--- config.mk ---
export PLATFORM = ihp-sg13g2
export DESIGN_NAME = reg_access_arbiter
export DESIGN_NICKNAME = d
export VERILOG_FILES = /design/src/rtl/reg_access_arbiter.sv
export SDC_FILE = /design/constraint.sdc
export NUM_CORES = 1
export LEC_CHECK = 0
export ABC_CLOCK_PERIOD_IN_PS = 1100
export CORE_ASPECT_RATIO = 1.2
export CORE_MARGIN = 20
export CORE_UTILIZATION = 50
export CTS_CLUSTER_SIZE = 8
export DETAILED_ROUTE_END_ITERATION = 8
export DONT_BUFFER_PORTS = 1
export PLACE_DENSITY = 0.72
export REMOVE_ABC_BUFFERS = 1
export SLEW_MARGIN = 20
export SYNTH_ARGS = -nofsm -noshare
export SYNTH_HDL_FRONTEND = slang
export SYNTH_SLANG_ARGS = --single-unit
--- constraint.sdc ---
create_clock -name clk -period 1.1 [get_ports clk]
set_input_delay 0.11 -clock clk [delete_from_list [all_inputs] [get_ports clk]]
set_output_delay 0.11 -clock clk [all_outputs]
set_load 0.005 [all_outputs]
--- src/rtl/reg_access_arbiter.sv ---
// rtl/reg_access_arbiter.sv - round-robin arbiter sharing one register-map access port
// Each grant issues exactly one access and answers with a one-cycle ack carrying read data.
module reg_access_arbiter #(
  parameter int NUM_REQ    = 2,
  parameter int ADDR_W     = 8,
  parameter int DATA_W     = 8,
  parameter int RD_LATENCY = 0
) (
  input  logic                        clk,
  input  logic                        rst,
  input  logic [NUM_REQ-1:0]          req,
  input  logic [NUM_REQ-1:0]          req_we,
  input  logic [NUM_REQ*ADDR_W-1:0]   req_addr,
  input  logic [NUM_REQ*DATA_W-1:0]   req_wdata,
  output logic [NUM_REQ-1:0]          ack,
  output logic [DATA_W-1:0]           ack_rdata,
  output logic [ADDR_W-1:0]           reg_addr,
  output logic [DATA_W-1:0]           reg_wdata,
  output logic                        reg_wr_en,
  input  logic [DATA_W-1:0]           reg_rdata,
  output logic                        busy
);

  localparam int IDX_W = $clog2(NUM_REQ);
  localparam logic [1:0] LAST_CNT = (RD_LATENCY > 0) ? 2'(RD_LATENCY - 1) : 2'd0;

  typedef enum logic [1:0] {IDLE, ISSUE, WAIT, ACK} state_t;

  state_t             state, state_d;
  logic [IDX_W-1:0]   ptr, ptr_d;
  logic [IDX_W-1:0]   grant, grant_d;
  logic [IDX_W-1:0]   sel, cand;
  logic               found;
  logic               we_q, we_d;
  logic [1:0]         cnt, cnt_d;
  logic [NUM_REQ-1:0] ack_d;
  logic [DATA_W-1:0]  ack_rdata_d;
  logic [ADDR_W-1:0]  reg_addr_d;
  logic [DATA_W-1:0]  reg_wdata_d;
  logic               reg_wr_en_d;
  logic               busy_d;

  // Scan downward so the requester closest above the pointer is the last (winning) match.
  always_comb begin
    sel   = '0;
    cand  = '0;
    found = 1'b0;
    for (int i = NUM_REQ - 1; i >= 0; i--) begin
      cand = IDX_W'((int'(ptr) + i) % NUM_REQ);
      if (req[cand]) begin
        sel   = cand;
        found = 1'b1;
      end
    end
  end

  always_comb begin
    state_d     = state;
    ptr_d       = ptr;
    grant_d     = grant;
    we_d        = we_q;
    cnt_d       = cnt;
    ack_d       = '0;
    ack_rdata_d = '0;
    reg_addr_d  = reg_addr;
    reg_wdata_d = reg_wdata;
    reg_wr_en_d = 1'b0;
    case (state)
      IDLE: begin
        if (found) begin
          grant_d     = sel;
          we_d        = req_we[sel];
          reg_addr_d  = req_addr[sel*ADDR_W +: ADDR_W];
          reg_wdata_d = req_wdata[sel*DATA_W +: DATA_W];
          reg_wr_en_d = req_we[sel];
          state_d     = ISSUE;
        end
      end
      ISSUE: begin
        cnt_d = 2'd0;
        if (we_q) begin
          ack_d[grant] = 1'b1;
          state_d      = ACK;
        end else if (RD_LATENCY == 0) begin
          ack_d[grant] = 1'b1;
          ack_rdata_d  = reg_rdata;
          state_d      = ACK;
        end else begin
          state_d = WAIT;
        end
      end
      WAIT: begin
        if (cnt == LAST_CNT) begin
          ack_d[grant] = 1'b1;
          ack_rdata_d  = reg_rdata;
          state_d      = ACK;
        end else begin
          cnt_d = cnt + 2'd1;
        end
      end
      ACK: begin
        ptr_d   = (grant == IDX_W'(NUM_REQ - 1)) ? '0 : grant + 1'b1;
        state_d = IDLE;
      end
      default: state_d = IDLE;
    endcase
    busy_d = (state_d != IDLE);
  end

  // Every output is a flop loaded with the value it must show in the next state.
  always_ff @(posedge clk or posedge rst) begin
    if (rst) begin
      state     <= IDLE;
      ptr       <= '0;
      grant     <= '0;
      we_q      <= 1'b0;
      cnt       <= 2'd0;
      ack       <= '0;
      ack_rdata <= '0;
      reg_addr  <= '0;
      reg_wdata <= '0;
      reg_wr_en <= 1'b0;
      busy      <= 1'b0;
    end else begin
      state     <= state_d;
      ptr       <= ptr_d;
      grant     <= grant_d;
      we_q      <= we_d;
      cnt       <= cnt_d;
      ack       <= ack_d;
      ack_rdata <= ack_rdata_d;
      reg_addr  <= reg_addr_d;
      reg_wdata <= reg_wdata_d;
      reg_wr_en <= reg_wr_en_d;
      busy      <= busy_d;
    end
  end

endmodule

==> results.rst, run 1 <==
.. list-table::
   :header-rows: 1

   * - Metric
     - Value
   * - Vias
     - 1,478
   * - First DRT Iteration DRCs
     - roughly 160
   * - Finished Core Util
     - 58.6%
   * - Part of the Yosys area used for sequential elements
     - 52.0%
   * - Setup CP Type
     - reg2reg
   * - #FFs+latches synth
     - 35
   * - Metal2 routed wirelength after detailed routing
     - 3360 um
   * - Clock edge transition at the registers on the reported setup and hold paths
     - 40 ps
   * - Fraction of layout instances using a drive strength above 1
     - 10.9%
   * - Capturing element type of the critical path
     - flop
   * - Inserted Diodes
     - 0
   * - Post-synthesis to final-layout area growth
     - 9.18%
   * - Total die area
     - 0.0147 mm2
   * - Worst Tran Pin Value
     - around 300 ps
   * - Final design area excluding fillers
     - 0.00360 mm2
   * - Via count of the first global-routing pass
     - 1,415
   * - Post-route DRC
     - 0
   * - Cells taking the most area after synthesis
     - sg13g2_dfrbpq_1 (52%), sg13g2_a221oi_1 (7.5%), sg13g2_buf_8 (7.1%)
   * - Number of pins exceeding their max-slew limit in the final report
     - 0
   * - Post_cts resized
     - 0
   * - Tmin final
     - ~1000 ps
   * - Critical path arrival
     - 1110 ps
   * - Type of the most critical hold path
     - in2reg
   * - Number of stages on the worst hold path
     - 2
   * - Leftover overflow at the end of global routing
     - 0
   * - Most common library cell in the layout ignoring fill and taps
     - sg13g2_dfrbpq_1
   * - Routed Wire Length
     - 6990 um
   * - Post-route setup TNS
     - 0 ps
   * - Family with the most delay on the worst path
     - simple AND/OR/NAND/NOR gates
   * - Post-synthesis average cell area
     - roughly 18 um2
   * - Total Power Consumption
     - roughly 0.0042 W
   * - CTS Hold Bufs
     - 17
   * - Clock tree skew after final layout
     - 5.48 ps
   * - Detailed-routing iteration count for the pre-antenna-repair pass
     - 4
   * - Hold endpoint
     - reg_wdata[3]$_DFFE_PP0P_
   * - Post-synth top area share
     - slightly above 50%
   * - Cell area reported after detailed placement
     - 0.00314 mm2
   * - Result of the run
     - finished, final reports clean
   * - Peak supply drop
     - 18.7 mV
   * - Cts bufs inserted
     - 9
   * - Number of cells produced by synthesis
     - ~180
   * - Worst-Skew Late Latency
     - 220 ps
   * - Detail Route Metal3 WL
     - 3090 um
   * - First-pass GRT wire length
     - 10,200 um
   * - Clock tree from TritonCTS
     - done
   * - Reg2reg setup slack
     - 80 ps
   * - Total leakage power
     - 182 nW
   * - Max Freq
     - 984 MHz
   * - Crit path max-delay cell type
     - sg13g2_dfrbpq_1
   * - Number of max-cap violations
     - 0
   * - Overall Global Routing Usage
     - between 6 and 7%
   * - Depth of the worst register-to-register path
     - 4
   * - Well-Tap Cells
     - 0
   * - Post-DRT Antenna Nets
     - 0
   * - Required time reported for the critical path endpoint
     - 1190 ps
   * - Count of buffering cells on the critical path with inverters included
     - 1
   * - Initial cell density of the core
     - a little over half
   * - Longest individual stage delay on the worst path
     - 240 ps
   * - Power per cell area
     - 1160 mW/mm2
   * - I/O pin cnt
     - 74
   * - Pins over their fanout limit
     - 0
   * - FF-to-FF Start
     - state[0]$_DFF_PP0_
   * - Number of nets in the layout
     - 263
   * - Worst setup SP type
     - flop
   * - Fin crit share
     - 92.4%
   * - Crit-path max FO
     - 8
   * - Largest net degree at the start of global routing
     - 20
   * - Cell at the root of the clock tree
     - sg13g2_buf_4
   * - Chain of cells forming the critical path
     - or2_1 -> nand2b_2 -> buf_1 -> a22oi_1
   * - Commonest non-fill, non-tap cells in the layout
     - sg13g2_dfrbpq_1 (35), sg13g2_inv_1 (27), sg13g2_buf_1 (22)
   * - Capture instance of the worst register-to-register path
     - we_q$_DFFE_PP0P_
   * - Final estimated routing congestion in global placement
     - 0.563
   * - Number of sinks driven by the clock tree
     - 35
   * - Number of buffers inserted by port buffering
     - 0
   * - Number of buffers on the longest clock path
     - 2
   * - Wirelength per Cell
     - 31.8 um
   * - Antenna violations before repair
     - 0
   * - Largest area contributor in the synthesized netlist
     - sg13g2_dfrbpq_1
   * - Vertical die dimension
     - roughly 130 um
   * - Core Area
     - 0.00615 mm2
   * - Post-synth cell types
     - 23
   * - Worst slew margin
     - between 80% and 90%
   * - Total of endpoints with negative setup slack in the final report
     - 0
   * - Post-Synthesis Cell Area
     - 0.00330 mm2
   * - Number of warning messages in the yosys log
     - 1
   * - Die extent in x
     - 114 um
   * - Setup repair after global routing missed its margin
     - false
   * - Length of routed Metal4 wiring
     - 547 um
   * - Total half-perimeter wirelength after legalization and detailed placement
     - 5510 um
   * - Buffers inserted during post-CTS setup optimization
     - 0
   * - Number of placement rows
     - 22
   * - Drt via density
     - ~6.7
   * - Startpoint of the worst hold path
     - req_wdata[3]
   * - Endpoints failing hold
     - 0
   * - H-tree depth reported by CTS
     - 3
[worst reg2reg max path: stages, from the launching register on]
cell,delay [ps]
sg13g2_dfrbpq_1,240
sg13g2_or2_1,190
sg13g2_nand2b_2,170
sg13g2_buf_1,180
sg13g2_a22oi_1,120
[worst max path at each step]
stage	startpoint	end	slack, ps	cells past startpoint
floorplan	state[0]$_DFF_PP0_	grant$_DFFE_PP0P_	80	3
global placement	state[0]$_DFF_PP0_	reg_addr[7]$_DFFE_PP0P_	170	4
detailed placement	state[0]$_DFF_PP0_	reg_addr[2]$_DFFE_PP0P_	110	4
CTS	state[0]$_DFF_PP0_	we_q$_DFFE_PP0P_	100	4
global route	state[0]$_DFF_PP0_	we_q$_DFFE_PP0P_	10	4
finish	state[0]$_DFF_PP0_	we_q$_DFFE_PP0P_	80	4
[layer usage]
layer   GRT usage [%]  vias to the layer above  share of wire (%)
Metal2           17.8                      649                 48
Metal5              0                        -                  0
Metal4          0.332                        0                7.8
Metal3           9.99                       97                 44
Metal1              -                      732                  -
[per-stage QoR]
step	worst slack (ps)	hold slack, ps	instances
after global placement	174	202	187
after floorplan	81.6	200	164
after detailed placement	108	202	187
after CTS	96.5	0.188	218
final	84.0	7.18	220
after global routing	12.1	5.71	220
[final cells by class]
| cell class | instances | area [um2] |
|---|---|---|
| Timing Repair Buffer | 42 | 479 |
| Clock buffer | 9 | 131 |
| Fill cell | 319 | 2540 |
| Clock inverter | 5 | 27.2 |
| Inverter | 24 | 145 |
| Sequential cell | 35 | 1710 |
| Multi-Input combinational cell | 105 | 1110 |
[registers in the layout (all words and copies together), names as in the netlist]
name / count
grant: 1
we_q: 1
reg_wr_en: 1
busy: 1
reg_wdata: 8
state: 2
ack: 2
cnt: 2
reg_addr: 8
ptr: 1
ack_rdata: 8
[logic make-up after synthesis]
group / after synthesis / synth area share (%)
and+or+nand+nor: 43 / 12.4
buffers and inverters: 39 / 14.5
AOI/OAI and AO/OA: 61 / 20.7
DFF: 35 / 52.0
xor gates and xnor gates: 1 / 0.440
[cell usage after synthesis (all sizes together)]
cell / instances
xnor2: 1
nand2: 4
nor3: 1
inv: 24
a221oi: 17
or2: 2
o21ai: 20
and2: 18
nand2b: 2
a22oi: 19
a21oi: 4
dfrbpq: 35
nor2: 3
nor2b: 13
buf: 15
a21o: 1
[power breakdown]
group          switching [W]  total [W]  internal (W)
clock network       0.000292   0.000605      0.000313
registers           0.000257    0.00272       0.00246
logic               0.000500   0.000872      0.000373
total                0.00105    0.00420       0.00315
Power figures use the tool's default switching activity.
==> run 2, diff against run 1 <==
- SETUP_SLACK_MARGIN: not set -> 0.3
==> run 2 against run 1 <==
Against the previous run:
- clock skew grew 0.58 ps
- critical path depth is the same
- via count grew 4.1%
- largest cell class unchanged
- sequential power is essentially flat
- cell count grew 6.8%
- global-route usage grew 0.17 points
- highest routed layer unchanged
- first-iteration DRC count shrank 28%
- cell area grew 6.1%
- flip-flop and latch count is the same
- wire length grew 4.8%
- sequential share of layout area shrank 2.6 points
- non-clock buffer count grew 15
==> results.rst, run 2 (synthesized netlist as in run 1, its figures left out) <==
.. list-table::
   :header-rows: 1

   * - Metric
     - Value
   * - Cts bufs inserted
     - 9 (unchanged)
   * - Total die area
     - 0.0147 mm2 (unchanged)
   * - Switching power share of the total
     - 25.2% (+0.27 points)
   * - Number of sinks driven by the clock tree
     - 35 (unchanged)
   * - Number of max-cap violations
     - 0 (unchanged)
   * - Detail Route Metal3 WL
     - 3120 um (+1.2%)
   * - Wirelength per Cell
     - 31.2 um (-1.9%)
   * - Well-Tap Cells
     - 0 (unchanged)
   * - Clock edge transition at the registers on the reported setup and hold paths
     - 40 ps (about the same)
   * - Multi-input gate area in the final layout
     - 0.00113 mm2 (+2.0%)
   * - Result of the run
     - finished, final reports clean
   * - Length of routed Metal4 wiring
     - 544 um (-0.55%)
   * - Total of endpoints with negative setup slack in the final report
     - 0 (unchanged)
   * - Capturing element type of the critical path
     - flop
   * - Inserted Diodes
     - 0 (unchanged)
   * - Combinational share of power
     - 26.7% (+5.9 points)
   * - Endpoints failing hold
     - 0 (unchanged)
   * - Storage cell area
     - 0.00172 mm2 (+0.32%)
   * - Number of nets in the layout
     - 278 (+5.7%)
   * - Initial cell density of the core
     - 53.7% (unchanged)
   * - Vertical die dimension
     - 129 um (unchanged)
   * - Proportion of power drawn by the clock network
     - 13.5% (-0.9 points)
   * - Crit-path max FO
     - 8 (unchanged)
   * - Fraction of layout instances using a drive strength above 1
     - 18.3% (+7.4 points)
   * - Longest individual stage delay on the worst path
     - 200 ps (-40 ps)
   * - Metal2 routed wirelength after detailed routing
     - 3660 um (+9.0%)
   * - Core Area
     - 0.00615 mm2 (unchanged)
   * - Worst Tran Pin Value
     - 229 ps (-72.2 ps)
   * - Required time reported for the critical path endpoint
     - 1200 ps (about the same)
   * - Registers with the most flip-flops
     - ack_rdata x8, reg_addr x8, reg_wdata x8
   * - Total leakage power
     - 174 nW (-4.7%)
   * - Worst-Skew Late Latency
     - 220 ps (about the same)
   * - Post-route setup TNS
     - 0 ps (unchanged)
   * - Internal
     - 0.00338 W (+7.3%)
   * - Total half-perimeter wirelength after legalization and detailed placement
     - 5510 um (unchanged)
   * - Fin crit share
     - 76.7% (-16 points)
   * - Power per cell area
     - 1180 mW/mm2 (+1.5%)
   * - Number of placement rows
     - 22 (unchanged)
   * - Clock tree skew after final layout
     - 6.05 ps (+0.575 ps)
   * - Type of the most critical hold path
     - in2reg
   * - Final estimated routing congestion in global placement
     - 0.563 (unchanged)
   * - Post-route DRC
     - 0 (unchanged)
   * - Routed Wire Length
     - 7330 um (+4.8%)
   * - Drt via density
     - 6.54 (-2.6%)
   * - Detailed-routing iteration count for the pre-antenna-repair pass
     - 4 (unchanged)
   * - Worst slew margin
     - 90.9% (+2.9 points)
   * - Seq pwr share
     - 59.8% (-5.0 points)
   * - Post-DRT Antenna Nets
     - 0 (unchanged)
   * - Via count of the first global-routing pass
     - 1,467 (+3.7%)
   * - Overall Global Routing Usage
     - 6.96% (+0.17 points)
   * - Min Hold Slack
     - 8.15 ps (+0.969 ps)
   * - Leftover overflow at the end of global routing
     - 0 (unchanged)
   * - First DRT Iteration DRCs
     - 118 (-28%)
   * - Antenna violations before repair
     - 0 (unchanged)
   * - Setup CP Type
     - reg2reg
   * - H-tree depth reported by CTS
     - 3 (unchanged)
   * - NetSw
     - 0.00114 W (+8.9%)
   * - Commonest non-fill, non-tap cells in the layout
     - sg13g2_dfrbpq_1 (32), sg13g2_inv_1 (27), sg13g2_buf_1 (26)
   * - Clock tree from TritonCTS
     - done
   * - Number of filler cells placed in the layout
     - 303 (-5.0%)
   * - Pins over their fanout limit
     - 0 (unchanged)
   * - I/O pin cnt
     - 74 (unchanged)
   * - Post-synthesis to final-layout area growth
     - 15.8%
   * - Peak supply drop
     - 20.0 mV (+7.3%)
   * - Cell area reported after detailed placement
     - 0.00314 mm2 (unchanged)
   * - Most common library cell in the layout ignoring fill and taps
     - sg13g2_dfrbpq_1
   * - Number of buffers on the longest clock path
     - 2 (unchanged)
   * - Number of pins exceeding their max-slew limit in the final report
     - 0 (unchanged)
   * - Final design area excluding fillers
     - 0.00382 mm2 (+6.1%)
   * - Setup repair after global routing missed its margin
     - true
   * - Final worst slack
     - 256 ps (+172 ps)
   * - Vias
     - 1,538 (+4.1%)
   * - Critical path arrival
     - 940 ps (-170 ps)
   * - Tmin final
     - 844 ps (-172 ps)
   * - Die extent in x
     - 114 um (unchanged)
   * - Largest net degree at the start of global routing
     - 20 (unchanged)
   * - Number of buffers inserted by port buffering
     - 0 (unchanged)
   * - Crit path max-delay cell type
     - sg13g2_dfrbpq_2
   * - Worst setup SP type
     - flop
   * - Max Freq
     - 1190 MHz (+20%)
   * - Worst-case setup slack after placement
     - 108 ps (unchanged)
   * - First-pass GRT wire length
     - 10,500 um (+2.8%)
   * - Chain of cells forming the critical path
     - nand2b_2 -> buf_8 -> a221oi_1 -> a22oi_1
   * - Cell at the root of the clock tree
     - sg13g2_buf_4
[run 2: worst paths after layout]
check / startpoint / endpoint / slack (ps) / cells after the start
min in group asynchronous: rst / ack[1]$_DFF_PP0_ / 150 / 1
max: ptr$_DFFE_PP0P_ / reg_wdata[1]$_DFFE_PP0P_ / 260 / 4
max reg2reg: ptr$_DFFE_PP0P_ / reg_wdata[1]$_DFFE_PP0P_ / 260 / 4
min: req_wdata[3] / reg_wdata[3]$_DFFE_PP0P_ / 8 / 2
min reg2reg: ptr$_DFFE_PP0P_ / ptr$_DFFE_PP0P_ / 310 / 2
max in group asynchronous: rst / reg_wdata[3]$_DFFE_PP0P_ / 650 / 2
[run 2: area by class of cell]
cell class	instances	area share, %
Sequential cell	35	45.0
Multi-Input combinational cell	105	29.5
Timing Repair Buffer	57	17.6
Inverter	24	3.80
Clock buffer	9	3.42
Clock inverter	5	0.712
[run 2: repair_timing]
action,in CTS,in global routing
setup endpoints to repair,27,30
gates cloned,0,0
hold buffers,17,2
pin swaps,9,14
setup buffers,10,5
resized for setup,18,5
endpoints found under the hold margin,17,2
[run 2: through the flow]
step | instances | utilization [%] | total power (W)
3_5_place_dp | 187 | 51.0 | 0.00359
2_1_floorplan | 164 | - | 0.00324
4_1_cts | 228 | 60.7 | 0.00444
3_3_place_gp | 187 | 51.0 | 0.00353
5_1_grt | 235 | 62.2 | 0.00475
6_report | 235 | 62.2 | 0.00452
[run 2: worst max-delay path: cells and delay by family, from the launching register on]
family                 cells  cell delay, ps
AO/OA/AOI/OAI              2             260
buffers and inverters      1             110
AND/OR/NAND/NOR            1             150
flip-flops                 1             200
[run 2: routing by layer]
layer / part of all wire [%] / global-route usage [%]
Metal2: 50 / 18.6
Metal3: 43 / 10.2
Metal5: 0 / 0
Metal4: 7.4 / 0.0995
[run 2: power groups by stage]
stage / Clock [W] / Combinational, W / Sequential (W)
2_1_floorplan: 0 / 0.000600 / 0.00264
3_3_place_gp: 0 / 0.000768 / 0.00276
3_5_place_dp: 0 / 0.000836 / 0.00276
4_1_cts: 0.000621 / 0.00109 / 0.00273
5_1_grt: 0.000671 / 0.00132 / 0.00276
6_report: 0.000609 / 0.00121 / 0.00271
==> run 3, diff against run 2 <==
- ABC_CLOCK_PERIOD_IN_PS: 1100 -> 800
- clock period: 1.1 -> 0.8 ns (I/O delays scaled with it)
==> run 3 against run 2 <==
Against the previous run:
- the run now ends with hold timing, setup timing unresolved
- non-clock buffer count increased by 3
- highest routed layer unchanged
- largest power group unchanged
- critical path type unchanged
- first-iteration DRC count fell by 14%
- via count hardly changed
- die area did not move
- fmax shrank 0.56%
- critical endpoint is now reg_wdata[6]$_DFFE_PP0P_
- sequential share of layout area down 2.0 points
- cell count grew 1.3%
- count of clock-buffer cells in the layout is the same
==> results.rst, run 3 (synthesized netlist as in run 1, its figures left out) <==
.. list-table::
   :header-rows: 1

   * - Metric
     - Value
   * - Crit path max-delay cell type
     - sg13g2_dfrbpq_2
   * - Inserted Diodes
     - 0 (unchanged)
   * - Required time reported for the critical path endpoint
     - 880 ps (-320 ps)
   * - Registers with the most flip-flops
     - ack_rdata x8, reg_addr x8, reg_wdata x8
   * - Longest individual stage delay on the worst path
     - 190 ps (about the same)
   * - Die extent in x
     - 114 um (unchanged)
   * - Peak supply drop
     - 9.72 mV (-51%)
   * - First-pass GRT wire length
     - 11,000 um (+4.5%)
   * - Critical path arrival
     - 930 ps (about the same)
   * - Number of pins exceeding their max-slew limit in the final report
     - 0 (unchanged)
   * - Power per cell area
     - 1620 mW/mm2 (+37%)
   * - Capturing element type of the critical path
     - flop
   * - Number of nets in the layout
     - 281 (+1.1%)
   * - Cts bufs inserted
     - 9 (unchanged)
   * - Endpoints failing hold
     - 2 (+2)
   * - Multi-input gate area in the final layout
     - 0.00116 mm2 (+2.9%)
   * - Vias
     - 1,539 (+0.065%)
   * - Critical path endpoint
     - reg_wdata[6]$_DFFE_PP0P_
   * - Detailed-routing iteration count for the pre-antenna-repair pass
     - 6 (+2)
   * - Total half-perimeter wirelength after legalization and detailed placement
     - 5690 um (+3.3%)
   * - Storage cell area
     - 0.00175 mm2 (+1.8%)
   * - Worst setup SP type
     - flop
   * - Setup repair after global routing missed its margin
     - true
   * - Count of buffering cells on the critical path with inverters included
     - 1 (unchanged)
   * - Tmin final
     - 848 ps (+4.78 ps)
   * - Initial cell density of the core
     - 53.7% (unchanged)
   * - Total leakage power
     - 169 nW (-2.8%)
   * - Commonest non-fill, non-tap cells in the layout
     - sg13g2_inv_1 (27), sg13g2_dlygate4sd3_1 (22), sg13g2_o21ai_1 (20), sg13g2_dfrbpq_2 (20), sg13g2_a22oi_1 (19)
   * - Family with the most delay on the worst path
     - simple AND/OR/NAND/NOR gates
   * - Clock tree skew after final layout
     - 4.46 ps (-1.59 ps)
   * - Non-filler instance count after layout
     - 238 (+1.3%)
   * - Pins over their fanout limit
     - 0 (unchanged)
   * - Number of placement rows
     - 22 (unchanged)
   * - H-tree depth reported by CTS
     - 3 (unchanged)
   * - Max Freq
     - 1180 MHz (-0.56%)
   * - Total of endpoints with negative setup slack in the final report
     - 29 (+29)
   * - Fin crit share
     - 106% (+29 points)
   * - Cell at the root of the clock tree
     - sg13g2_buf_4
   * - Length of routed Metal4 wiring
     - 342 um (-37%)
   * - Depth of the worst register-to-register path
     - 4 (unchanged)
   * - Crit-path max FO
     - 8 (unchanged)
   * - Well-Tap Cells
     - 0 (unchanged)
   * - Overall Global Routing Usage
     - 7.20% (+0.24 points)
   * - Via count of the first global-routing pass
     - 1,505 (+2.6%)
   * - Clock edge transition at the registers on the reported setup and hold paths
     - 40 ps (about the same)
   * - Number of buffers on the longest clock path
     - 2 (unchanged)
   * - Capture instance of the worst register-to-register path
     - reg_wdata[6]$_DFFE_PP0P_
   * - Detail Route Metal3 WL
     - 3180 um (+1.7%)
   * - Leftover overflow at the end of global routing
     - 0 (unchanged)
   * - Result of the run
     - finished with violations
   * - Routed Wire Length
     - 7430 um (+1.4%)
   * - Depth of the critical timing path with buffers and inverters included
     - 4 (unchanged)
   * - Min Hold Slack
     - -7.00 ps (-15.2 ps)
   * - Core Area
     - 0.00615 mm2 (unchanged)
   * - Reg2reg setup slack
     - -50 ps (-300 ps)
   * - Type of the most critical hold path
     - in2reg
   * - Largest net degree at the start of global routing
     - 20 (unchanged)
   * - FF-to-FF Start
     - state[0]$_DFF_PP0_
   * - Final worst slack
     - -48.4 ps (-305 ps)
   * - Crit path from
     - state[0]$_DFF_PP0_
   * - Post-DRT Antenna Nets
     - 0 (unchanged)
   * - Number of max-cap violations
     - 0 (unchanged)
   * - Fraction of layout instances using a drive strength above 1
     - 31.9% (+14 points)
   * - Worst-Skew Late Latency
     - 220 ps (about the same)
   * - Post-route DRC
     - 0 (unchanged)
   * - Failing checks
     - hold timing, setup timing
   * - Final estimated routing congestion in global placement
     - 0.558 (-0.78%)
   * - Worst slew margin
     - 91.6% (+0.74 points)
   * - Worst Tran Pin Value
     - 211 ps (-18.5 ps)
   * - Total die area
     - 0.0147 mm2 (unchanged)
   * - Clock tree from TritonCTS
     - done
   * - I/O pin cnt
     - 74 (unchanged)
   * - Most common library cell in the layout ignoring fill and taps
     - sg13g2_inv_1
   * - Vertical die dimension
     - 129 um (unchanged)
   * - Setup CP Type
     - reg2reg
   * - CTS Hold Bufs
     - 22 (+5)
   * - Metal2 routed wirelength after detailed routing
     - 3910 um (+6.8%)
   * - Drt via density
     - 6.47 (-1.2%)
   * - Antenna violations before repair
     - 0 (unchanged)
   * - Wirelength per Cell
     - 31.2 um (+0.10%)
   * - Number of cells after detailed placement
     - 191 (+2.1%)
   * - Chain of cells forming the critical path
     - or2_1 -> nand2b_2 -> buf_8 -> a22oi_1
   * - First DRT Iteration DRCs
     - 102 (-14%)
   * - Number of sinks driven by the clock tree
     - 35 (unchanged)
   * - Post-synthesis to final-layout area growth
     - 23.4%
   * - Number of filler cells placed in the layout
     - 276 (-8.9%)
   * - Number of buffers inserted by port buffering
     - 0 (unchanged)
[run 3: changes by cell type in the layout (fill, tap and decap cells not counted), moves of 2 or more]
cell,change
sg13g2_dfrbpq_1,-17
sg13g2_nor2_2,+2
sg13g2_a21oi_2,+2
sg13g2_dlygate4sd3_1,+3
sg13g2_dfrbpq_2,+17
sg13g2_nor2_1,-2
sg13g2_buf_4,+2
sg13g2_a21oi_1,-2
sg13g2_buf_1,-9
sg13g2_buf_8,+5
[run 3: worst min path at each step]
stage                                to         start  slack, ps  depth (start not counted)
2_1_floorplan    ack_rdata[0]$_DFF_PP0_  reg_rdata[0]        170                          1
3_3_place_gp     ack_rdata[3]$_DFF_PP0_  reg_rdata[3]        170                          1
3_5_place_dp     ack_rdata[1]$_DFF_PP0_  reg_rdata[1]        170                          1
4_1_cts             reg_wr_en$_DFF_PP0_     req_we[0]        -20                          2
5_1_grt             reg_wr_en$_DFF_PP0_     req_we[0]        -30                          2
6_report       reg_wdata[7]$_DFFE_PP0P_  req_wdata[7]         -7                          2
[run 3: final cells by class]
class	instances	share of cell area, %
multi-input combinational	105	28.5
inverter	24	3.57
timing repair buffer	60	21.0
sequential	35	43.0
clock inverter	5	0.668
clock buffer	9	3.21
[run 3: what timing repair did]
action | CTS | global route
setup endpoints to repair | 59 | 63
pin swaps | 7 | 18
gates resized for setup | 36 | 8
endpoints found under the hold margin | 26 | 4
setup buffers | 7 | 4
[run 3: worst register-to-register path: cells and delay by family, from the launching register on]
kind            cells  stage delay, ps
simple gates        2             310
compound gates      1              90
flops               1             190
buf+inv             1             120
[run 3: through the flow]
step                area [um2]  total power, W  setup slack [ps]  util (%)  setup TNS, ps
global placement          3280         0.00505              23.3      53.4              0
detailed placement        3280         0.00516             -44.6      53.4           -157
global route              4070         0.00693              -106      66.2          -2010
CTS                       4000         0.00648             -35.0      65.1           -214
floorplan                 2970         0.00445              -218         -          -7000
finish                    4070         0.00660             -48.4      66.2           -756
[run 3: where the power goes]
| part | internal, W | switching [W] |
|---|---|---|
| sequential | 0.00348 | 0.000321 |
| clock | 0.000430 | 0.000400 |
| combinational | 0.00104 | 0.000929 |
[run 3: per-layer routing]
metal / vias up / GRT usage, % / share of wire (%)
Metal5: - / 0 / 0
Metal2: 702 / 19.8 / 53
Metal3: 65 / 10.1 / 43
Metal1: 772 / - / -
Metal4: 0 / 0.0995 / 4.6
